--- src/rtl/ps2_keyboard_rx.sv ---
// ============================================================================
// Module   : ps2_keyboard_rx
// Brief    : PS/2 device-to-host receiver with scan-code FIFO and level IRQ.
// Revision : 1.0
// ============================================================================
`default_nettype none

module ps2_keyboard_rx #(
    parameter int FIFO_DEPTH     = 8,
    parameter int FILTER_LEN     = 4,
    parameter int TIMEOUT_CYCLES = 100000
) (
    input  logic                            clk,
    input  logic                            reset,
    input  logic                            ps2_clk,
    input  logic                            ps2_data,
    input  logic                            rd_en,
    input  logic                            err_clr,
    output logic [7:0]                      rd_data,
    output logic                            rd_valid,
    output logic                            irq,
    output logic [$clog2(FIFO_DEPTH+1)-1:0] count,
    output logic                            perr,
    output logic                            ferr,
    output logic                            ovf
);

    localparam int CW = $clog2(FIFO_DEPTH + 1);
    localparam int PW = $clog2(FIFO_DEPTH);
    localparam int FW = $clog2(FILTER_LEN + 1);
    localparam int TW = $clog2(TIMEOUT_CYCLES + 1);

    typedef enum logic [1:0] {
        S_IDLE   = 2'd0,
        S_DATA   = 2'd1,
        S_PARITY = 2'd2,
        S_STOP   = 2'd3
    } state_t;

    logic          r_clk_s1, r_clk_s2, r_dat_s1, r_dat_s2;
    logic          r_filt, r_filt_d;
    logic [FW-1:0] r_fcnt;
    logic          w_fall;

    state_t        r_state;
    logic [2:0]    r_bit;
    logic [7:0]    r_shift;
    logic          r_par;
    logic [TW-1:0] r_tcnt;
    logic          r_push;
    logic [7:0]    r_push_byte;
    logic          r_perr, r_ferr, r_ovf;

    logic [7:0]    r_mem [FIFO_DEPTH];
    logic [PW-1:0] r_wptr, r_rptr;
    logic [CW-1:0] r_count;
    logic          w_pop, w_full, w_wr;

    // Synchronisers idle high so reset never looks like a falling clock.
    always_ff @(posedge clk) begin
        if (reset) begin
            r_clk_s1 <= 1'b1;
            r_clk_s2 <= 1'b1;
            r_dat_s1 <= 1'b1;
            r_dat_s2 <= 1'b1;
            r_filt   <= 1'b1;
            r_filt_d <= 1'b1;
            r_fcnt   <= '0;
        end else begin
            r_clk_s1 <= ps2_clk;
            r_clk_s2 <= r_clk_s1;
            r_dat_s1 <= ps2_data;
            r_dat_s2 <= r_dat_s1;
            r_filt_d <= r_filt;
            if (r_clk_s2 == r_filt) begin
                r_fcnt <= '0;
            end else if (r_fcnt == FW'(FILTER_LEN - 1)) begin
                r_filt <= r_clk_s2;
                r_fcnt <= '0;
            end else begin
                r_fcnt <= r_fcnt + FW'(1);
            end
        end
    end

    assign w_fall = r_filt_d & ~r_filt;

    always_ff @(posedge clk) begin
        if (reset) begin
            r_state     <= S_IDLE;
            r_bit       <= '0;
            r_shift     <= '0;
            r_par       <= 1'b0;
            r_tcnt      <= '0;
            r_push      <= 1'b0;
            r_push_byte <= '0;
            r_perr      <= 1'b0;
            r_ferr      <= 1'b0;
        end else begin
            r_push <= 1'b0;
            r_perr <= r_perr & ~err_clr;
            r_ferr <= r_ferr & ~err_clr;

            if (r_state == S_IDLE || w_fall) begin
                r_tcnt <= '0;
            end else begin
                r_tcnt <= r_tcnt + TW'(1);
            end

            if (r_state != S_IDLE && !w_fall && r_tcnt == TW'(TIMEOUT_CYCLES - 1)) begin
                r_state <= S_IDLE;
                r_ferr  <= 1'b1;
            end else if (w_fall) begin
                case (r_state)
                    S_IDLE: begin
                        if (!r_dat_s2) begin
                            r_state <= S_DATA;
                            r_bit   <= '0;
                        end else begin
                            r_ferr <= 1'b1;
                        end
                    end
                    S_DATA: begin
                        r_shift <= {r_dat_s2, r_shift[7:1]};
                        r_bit   <= r_bit + 3'd1;
                        if (r_bit == 3'd7) begin
                            r_state <= S_PARITY;
                        end
                    end
                    S_PARITY: begin
                        r_par   <= r_dat_s2;
                        r_state <= S_STOP;
                    end
                    default: begin
                        r_state <= S_IDLE;
                        if (!r_dat_s2) begin
                            r_ferr <= 1'b1;
                        end
                        if (!(^{r_shift, r_par})) begin
                            r_perr <= 1'b1;
                        end
                        if (r_dat_s2 && (^{r_shift, r_par})) begin
                            r_push      <= 1'b1;
                            r_push_byte <= r_shift;
                        end
                    end
                endcase
            end
        end
    end

    // A pop frees the slot being written, so a full FIFO still accepts a byte.
    assign w_pop  = rd_en && (r_count != '0);
    assign w_full = (r_count == CW'(FIFO_DEPTH));
    assign w_wr   = r_push && (!w_full || w_pop);

    always_ff @(posedge clk) begin
        if (w_wr) begin
            r_mem[r_wptr] <= r_push_byte;
        end
    end

    always_ff @(posedge clk) begin
        if (reset) begin
            r_wptr  <= '0;
            r_rptr  <= '0;
            r_count <= '0;
            r_ovf   <= 1'b0;
        end else begin
            r_ovf <= (r_ovf & ~err_clr) | (r_push & w_full & ~w_pop);
            if (w_wr) begin
                r_wptr <= r_wptr + PW'(1);
            end
            if (w_pop) begin
                r_rptr <= r_rptr + PW'(1);
            end
            case ({w_wr, w_pop})
                2'b10:   r_count <= r_count + CW'(1);
                2'b01:   r_count <= r_count - CW'(1);
                default: r_count <= r_count;
            endcase
        end
    end

    assign rd_valid = (r_count != '0);
    assign irq      = rd_valid;
    assign rd_data  = rd_valid ? r_mem[r_rptr] : 8'h00;
    assign count    = r_count;
    assign perr     = r_perr;
    assign ferr     = r_ferr;
    assign ovf      = r_ovf;

endmodule

`default_nettype wire
--- config.mk ---
export PLATFORM = ihp-sg13g2
export DESIGN_NAME = ps2_keyboard_rx
export DESIGN_NICKNAME = d
export VERILOG_FILES = /design/src/rtl/ps2_keyboard_rx.sv
export SDC_FILE = /design/constraint.sdc
export NUM_CORES = 1
export LEC_CHECK = 0
export BUFFER_PORTS_ARGS = -buffer_cell sg13g2_buf_2
export CORE_MARGIN = 20
export CORE_UTILIZATION = 45
export DETAILED_ROUTE_END_ITERATION = 10
export PLACE_DENSITY = 0.6
export SLEW_MARGIN = 20
export SYNTH_ARGS = -nofsm -noshare
export SYNTH_HDL_FRONTEND = slang
export SYNTH_SLANG_ARGS = --single-unit
export TNS_END_PERCENT = 50
--- constraint.sdc ---
create_clock -name clk -period 3.35 [get_ports clk]
set_input_delay 0.1675 -clock clk [delete_from_list [all_inputs] [get_ports clk]]
set_output_delay 0.1675 -clock clk [all_outputs]
set_load 0.005 [all_outputs]
==> summary.txt, run 1 <==
Metal2 Routed Length: 9.54 mm
Inserted Clock Buffers: 49
Clock Root Buffer: buf_8
Slowest stage delay, CP: 0.43 ns
Syn avg cell area: 21.0 um2
Synth warn: 1
Vias in the first global route: 4224
WP depth: 6
Largest net degree at the start of global routing: 17
Comb power frac: 3.6%
Initial antenna violation count: 0
LEAKAGE: 716 nW
Instance count of the mapped netlist: 532
Clk buf depth: 3
Finished Core Util: 57.6%
Reg-to-Reg Start: count[1]
WP data required: 3.18 ns
Critical path data arrival time: 1.89 ns
Sink Count: 129
Max-cap violation count: 0
Worst Tran Pin Value: 0.860 ns
Max-fanout violation count: 1
Vias: 3975
Crit start category: register
Die height: 198 um
Final Cycle Share: 61.3%
Fill cells: 1209
DP HPWL: 12.0 mm
Worst setup endpoint: rd_data[2]
CTS tree: done
CP max stage cell: buf_1
Hold Crit Class: in2reg
I/O Pins: 23
Post-synthesis compound-gate area fraction: 3.69%
NumNets Final: 727
Reg2reg end: r_mem[2][2]
Ant. Diodes: 0
Wire length on Metal4: 128 um
Die width: 198 um
Htree depth: 5
Final setup violation count: 0
Drt total wl: 16.8 mm
TAP cells: 0
Power Internal: 0.00358 W
Failing checks: fanout limit
Number of buffers added on ports: 22
GRT Total Usage: 6.01%
CTS resizes: 0
Skew-Pair Late Insertion Delay: 0.37 ns
Max Clk Rate: 487 MHz
Crit. End Element: primary output
Metal3 Routed Length: 7.15 mm
Grt total ovfl: 0
Most frequent CP cell: buf_1
Top delay family on crit path: buffers and inverters
R2R Setup Slk: 1.64 ns
Slew margin rel.: 65.7%
Placer congestion estimate: 0.492
Routed Antenna Nets: 0
Yosys reg bits: 129
Crit path max fanout: 8
Final Hold Viols: 0
Most used DFF post-synth: dfrbpq_1
Row cnt: 40
Simple-Gate Fraction of Synth Area: 14.0%
Worst VDD drop: 0.00320 V
DR pass1 iterations: 4
Share of cells above drive strength 1: 10.3%
1st-iter DRT viols: 199
Die area: 39000 um2
Core ar.: 23700 um2
Residual DRC count: 0
Post-synthesis cell type count: 33
First-pass GRT wire length: 27.1 mm
Setup TNS: 0 ns
Average via count per standard cell: 5.52
Main combinational cell family by area after synthesis: multiplexers
Max-slew violation count: 0
Power share of the clock group: 46.6%
Seq pwr share: 49.8%
Crit-path cells: buf_1 -> buf_1 -> mux4_1 -> nand2b_1 -> a21oi_1 -> buf_2
P&R area growth vs syn: 22.4%
Post-layout min period: 2.05 ns
XOR/XNOR Fraction of Synth Area: 3.77%
Critical path class: reg2out
Sequential fraction of the synthesis area: 56.6%
Initial core utilization: 47.1%
Switch share: 15.6%
Routed len/inst: 23.4 um
Clk slew on worst S/H paths: 0.02 ns
Synth Cell Area: 11200 um2
Final Skew: 0.00622 ns
Status: complete, but fails checks
RSZ-0062 raised after global routing: false
Mux contribution to synthesized area: 17.6%
Sw power: 0.000659 W
FF-to-FF path depth: 5
CP bufs+invs: 3
Pwr Density: 310 nW/um2
## what timing repair did
item	4_1_cts	5_1_grt
hold endpoints to repair	4	0
hold buffers	3	0
setup buffers	0	0
## Yosys cell counts (3+ instances only)
library cell,number,area (um2)
xnor2_1,20,290
o21ai_1,12,109
buf_1,28,203
mux4_1,16,610
nand3b_1,3,38.1
mux2_1,75,1360
nand2_1,45,327
and2_1,6,54.4
dfrbpq_1,129,6320
buf_2,14,127
nor3_1,11,99.8
buf_4,3,43.5
a21oi_1,26,236
nand3_1,15,136
nand2b_1,17,154
nor2_1,34,247
nand4_1,8,87.1
xor2_1,9,131
nor2b_1,25,227
inv_1,10,54.4
or2_1,9,81.6
## placed cells by master, fill, tap and decap left out, drive strengths merged
| cell | synthesis | routed |
|---|---|---|
| nor3 | 11 | 11 |
| inv | 10 | 11 |
| nand3 | 15 | 15 |
| nor2 | 34 | 34 |
| dfrbpq | 129 | 129 |
| nand2b | 18 | 18 |
| dlygate4sd3 | 0 | 3 |
| buf | 47 | 103 |
| a21o | 1 | 1 |
| or3 | 1 | 1 |
| and3 | 2 | 2 |
| a22oi | 1 | 1 |
| tiehi | 1 | 129 |
| nand3b | 3 | 3 |
| nand4 | 8 | 8 |
| xnor2 | 20 | 20 |
| and4 | 2 | 2 |
| nor2b | 26 | 26 |
| xor2 | 9 | 9 |
| a221oi | 2 | 2 |
| a21oi | 27 | 27 |
| or2 | 9 | 9 |
| nor4 | 2 | 2 |
| o21ai | 12 | 12 |
| mux2 | 75 | 75 |
| nand2 | 45 | 45 |
| mux4 | 16 | 16 |
| and2 | 6 | 6 |
## per-layer routing
| layer | track usage [%] | vias to the layer above | share of wire (%) |
|---|---|---|---|
| Metal5 | 0 | - | 0 |
| Metal3 | 9.28 | 22 | 43 |
| Metal1 | - | 2178 | - |
| Metal2 | 15.5 | 1775 | 57 |
| Metal4 | 0 | 0 | 0.76 |
## area by class of cell
type                       count  area, um2  area share (%)
timing repair buffer          57        481            3.52
multi-input combinational    345       4370            32.0
inverter                      10       54.4           0.398
clock inverter                 1       5.44          0.0398
sequential                   129       6320            46.2
clock buffer                  49       1500            11.0
tie                          129        936            6.85
## worst min path at each step
| stage | start | endpoint | cells past startpoint |
|---|---|---|---|
| floorplan | r_fcnt[0] | r_fcnt[0] | 1 |
| global placement | r_dat_s1 | r_dat_s2 | 1 |
| detailed placement | r_fcnt[2] | r_fcnt[2] | 2 |
| CTS | err_clr | ovf | 4 |
| global route | err_clr | ovf | 4 |
| finish | err_clr | ovf | 4 |
## power groups by stage
| stage | logic, W | clock network (W) | registers (W) |
|---|---|---|---|
| 5_1_grt | 0.000178 | 0.00208 | 0.00211 |
| 3_5_place_dp | 0.000152 | 0 | 0.00213 |
| 3_3_place_gp | 0.000149 | 0 | 0.00212 |
| 4_1_cts | 0.000155 | 0.00200 | 0.00211 |
| 6_report | 0.000154 | 0.00197 | 0.00211 |
| 2_1_floorplan | 0.000112 | 0 | 0.00212 |
## flip-flops by register name, indices dropped and copies added (netlist names), 4 cells and up, named ones only
signal,cells
r_shift,8
r_tcnt,17
r_push_byte,8
count,4
r_mem,64
## kinds of logic (layout without fill, tap and decap cells)
| family | count (synthesis) | count (layout) |
|---|---|---|
| buf+inv | 57 | 117 |
| mux | 91 | 91 |
| flops | 129 | 129 |
| xor+xnor | 29 | 29 |
| simple gates | 182 | 182 |
| other cells | 1 | 129 |
| compound gates | 43 | 43 |
## tightest hold or removal path: cells and delay by family
kind            cells  cell delay [ns]
buf+inv             2             0.11
compound gates      1             0.06
simple gates        1             0.04
## per-stage QoR
step / power, W / instance area, um2 / hold WS, ns / std cells / setup WS (ns)
floorplan: 0.00223 / 12100 / 0.261 / 660 / 2.14
global route: 0.00437 / 13700 / 0.0385 / 720 / 1.14
CTS: 0.00426 / 13700 / 0.0302 / 720 / 1.24
global placement: 0.00227 / 12100 / 0.269 / 667 / 1.64
detailed placement: 0.00228 / 12100 / 0.274 / 667 / 1.64
finish: 0.00424 / 13700 / 0.0472 / 720 / 1.30
Power figures use the tool's default switching activity.
==> run 2: changes to the inputs <==
==> constraint.sdc (replaced) <==
create_clock -name clk -period 2.05 [get_ports clk]
set_input_delay 0.1025 -clock clk [delete_from_list [all_inputs] [get_ports clk]]
set_output_delay 0.1025 -clock clk [all_outputs]
set_load 0.005 [all_outputs]
==> run 2 against run 1 <==
Net effect:
- the run still ends with fanout limit unresolved
- cell count grew 0.56%
- hold slack gained 0.0038 ns
- wire length shrank 2.8%
- highest routed layer unchanged
==> summary.txt, run 2 (synthesis gave the netlist of run 1 again) <==
Status: complete, but fails checks
Failing checks: fanout limit
Highest metal used: Metal4
CP max stage cell: buf_1
TAP cells: 0 (unchanged)
I/O Pins: 23 (unchanged)
1st-iter DRT viols: 153 (-23%)
Crit path max fanout: 8 (unchanged)
Die width: 198 um (unchanged)
Max-fanout violation count: 1 (unchanged)
Setup TNS: 0 ns (unchanged)
Most flops, register: r_mem
Critical path data arrival time: 1.52 ns (-0.37 ns)
Average via count per standard cell: 5.44 (-1.6%)
P&R area growth vs syn: 22.7%
Wire length on Metal4: 178 um (+39%)
Skew-Pair Late Insertion Delay: 0.37 ns (about the same)
Row cnt: 40 (unchanged)
Finished Core Util: 57.8% (+0.17 points)
WP data required: 1.95 ns (-1.23 ns)
LEAKAGE: 710 nW (-0.77%)
Post-layout min period: 1.62 ns
Die area: 39000 um2 (unchanged)
Clk slew on worst S/H paths: 0.02 ns (about the same)
Clock Root Buffer: buf_8
Biggest registers after layout: r_mem: 64 flops, r_tcnt: 17 flops
Crit start category: register
Vias: 3935 (-1.0%)
GRT Total Usage: 5.89% (-0.12 points)
Sink Count: 129 (unchanged)
Max Clk Rate: 616 MHz
Fin area: 13700 um2 (+0.29%)
Inserted Clock Buffers: 49 (unchanged)
Grt total ovfl: 0 (unchanged)
Most frequent cells in the layout: dfrbpq_1 (129), tiehi (129), mux2_1 (75), nand2_1 (45)
Setup bufs post-CTS: 0 (unchanged)
Crit. End Element: primary output
Routed Antenna Nets: 0 (unchanged)
Area after DPL: 12100 um2 (+0.19%)
Max-cap violation count: 0 (unchanged)
NumNets Final: 731 (+0.55%)
Residual DRC count: 0 (unchanged)
Hold Crit Class: in2reg
Max-slew violation count: 0 (unchanged)
Pwr Density: 505 nW/um2 (+63%)
Htree depth: 5 (unchanged)
Core ar.: 23700 um2 (unchanged)
R2R Setup Slk: 0.53 ns (-1.11 ns)
Metal2 Routed Length: 8.96 mm (-6.1%)
Critical path class: reg2out
Largest register FFs: 64 (unchanged)
Initial antenna violation count: 0 (unchanged)
Crit-path cells: buf_1 -> mux4_1 -> nand2b_1 -> a21oi_1 -> buf_2
Die height: 198 um (unchanged)
Number of buffers added on ports: 22 (unchanged)
Vias in the first global route: 4273 (+1.2%)
Final Hold Viols: 0 (unchanged)
Share of cells above drive strength 1: 10.4% (+0.081 points)
Initial core utilization: 47.1% (unchanged)
Routed len/inst: 22.6 um (-3.3%)
Drt total wl: 16.3 mm (-2.8%)
Metal3 Routed Length: 7.21 mm (+0.80%)
Clk buf depth: 3 (unchanged)
DP HPWL: 11.9 mm (-1.4%)
Worst VDD drop: 0.00671 V (+110%)
Slew margin rel.: 79.5% (+14 points)
RSZ-0062 raised after global routing: false
Hold slack: 0.0511 ns (+0.00381 ns)
CTS tree: done
Largest net degree at the start of global routing: 17 (unchanged)
CTS Hold Bufs: 4 (+1)
Total power: 0.00692 W (+63%)
DR pass1 iterations: 4 (unchanged)
Worst Tran Pin Value: 0.513 ns (-0.347 ns)
Final Cycle Share: 79.2%
Slowest stage delay, CP: 0.36 ns (-0.07 ns)
Ant. Diodes: 0 (unchanged)
Final Skew: 0.00535 ns (-0.000872 ns)
First-pass GRT wire length: 26.7 mm (-1.5%)
CTS resizes: 0 (unchanged)
Placer congestion estimate: 0.477 (-3.1%)
Final setup violation count: 0 (unchanged)
==> run 2: changes by cell type in the layout (fill, tap and decap cells not counted), sizes merged <==
cell	delta
dlygate4sd3	+1
buf	+3
==> run 2: metrics by stage <==
stage / setup WS [ns] / instances
2_1_floorplan: 0.839 / 660
3_3_place_gp: 0.591 / 670
3_5_place_dp: 0.539 / 670
4_1_cts: 0.352 / 724
5_1_grt: 0.294 / 724
6_report: 0.426 / 724
==> run 2: metal layers <==
layer	up-vias	track usage, %
Metal5	-	0
Metal3	30	9.46
Metal1	2192	-
Metal4	0	0
Metal2	1713	14.7
==> run 2: worst paths after layout <==
kind / start / to / cells after the start
setup / recovery: register / rd_data[3] / 5
hold / removal: rd_en / register / 4
setup reg to reg: count[1] / r_mem[5][7] / 5
hold reg to reg: r_dat_s1 / r_dat_s2 / 1
==> run 2: worst max-delay path, delay by kind of cell, from the launching register on <==
kind / cells / cell delay (ns)
mux: 1 / 0.34
simple gates: 1 / 0.05
buf+inv: 2 / 0.46
flops: 1 / 0.22
compound gates: 1 / 0.09
==> run 2: where the power goes <==
| group | internal [W] | switching (W) | total (W) |
|---|---|---|---|
| logic | 0.0000993 | 0.000151 | 0.000251 |
| registers | 0.00343 | 0.0000141 | 0.00345 |
| clock network | 0.00231 | 0.000910 | 0.00322 |
| total | 0.00584 | 0.00108 | 0.00692 |
==> run 2: cell type report <==
cell class                      count  area [um2]
Fill cell                        1227       10000
Sequential cell                   129        6320
Multi-Input combinational cell    345        4370
Clock buffer                       49        1500
Tie cell                          129         936
Timing Repair Buffer               61         521
Inverter                           10        54.4
Clock inverter                      1        5.44
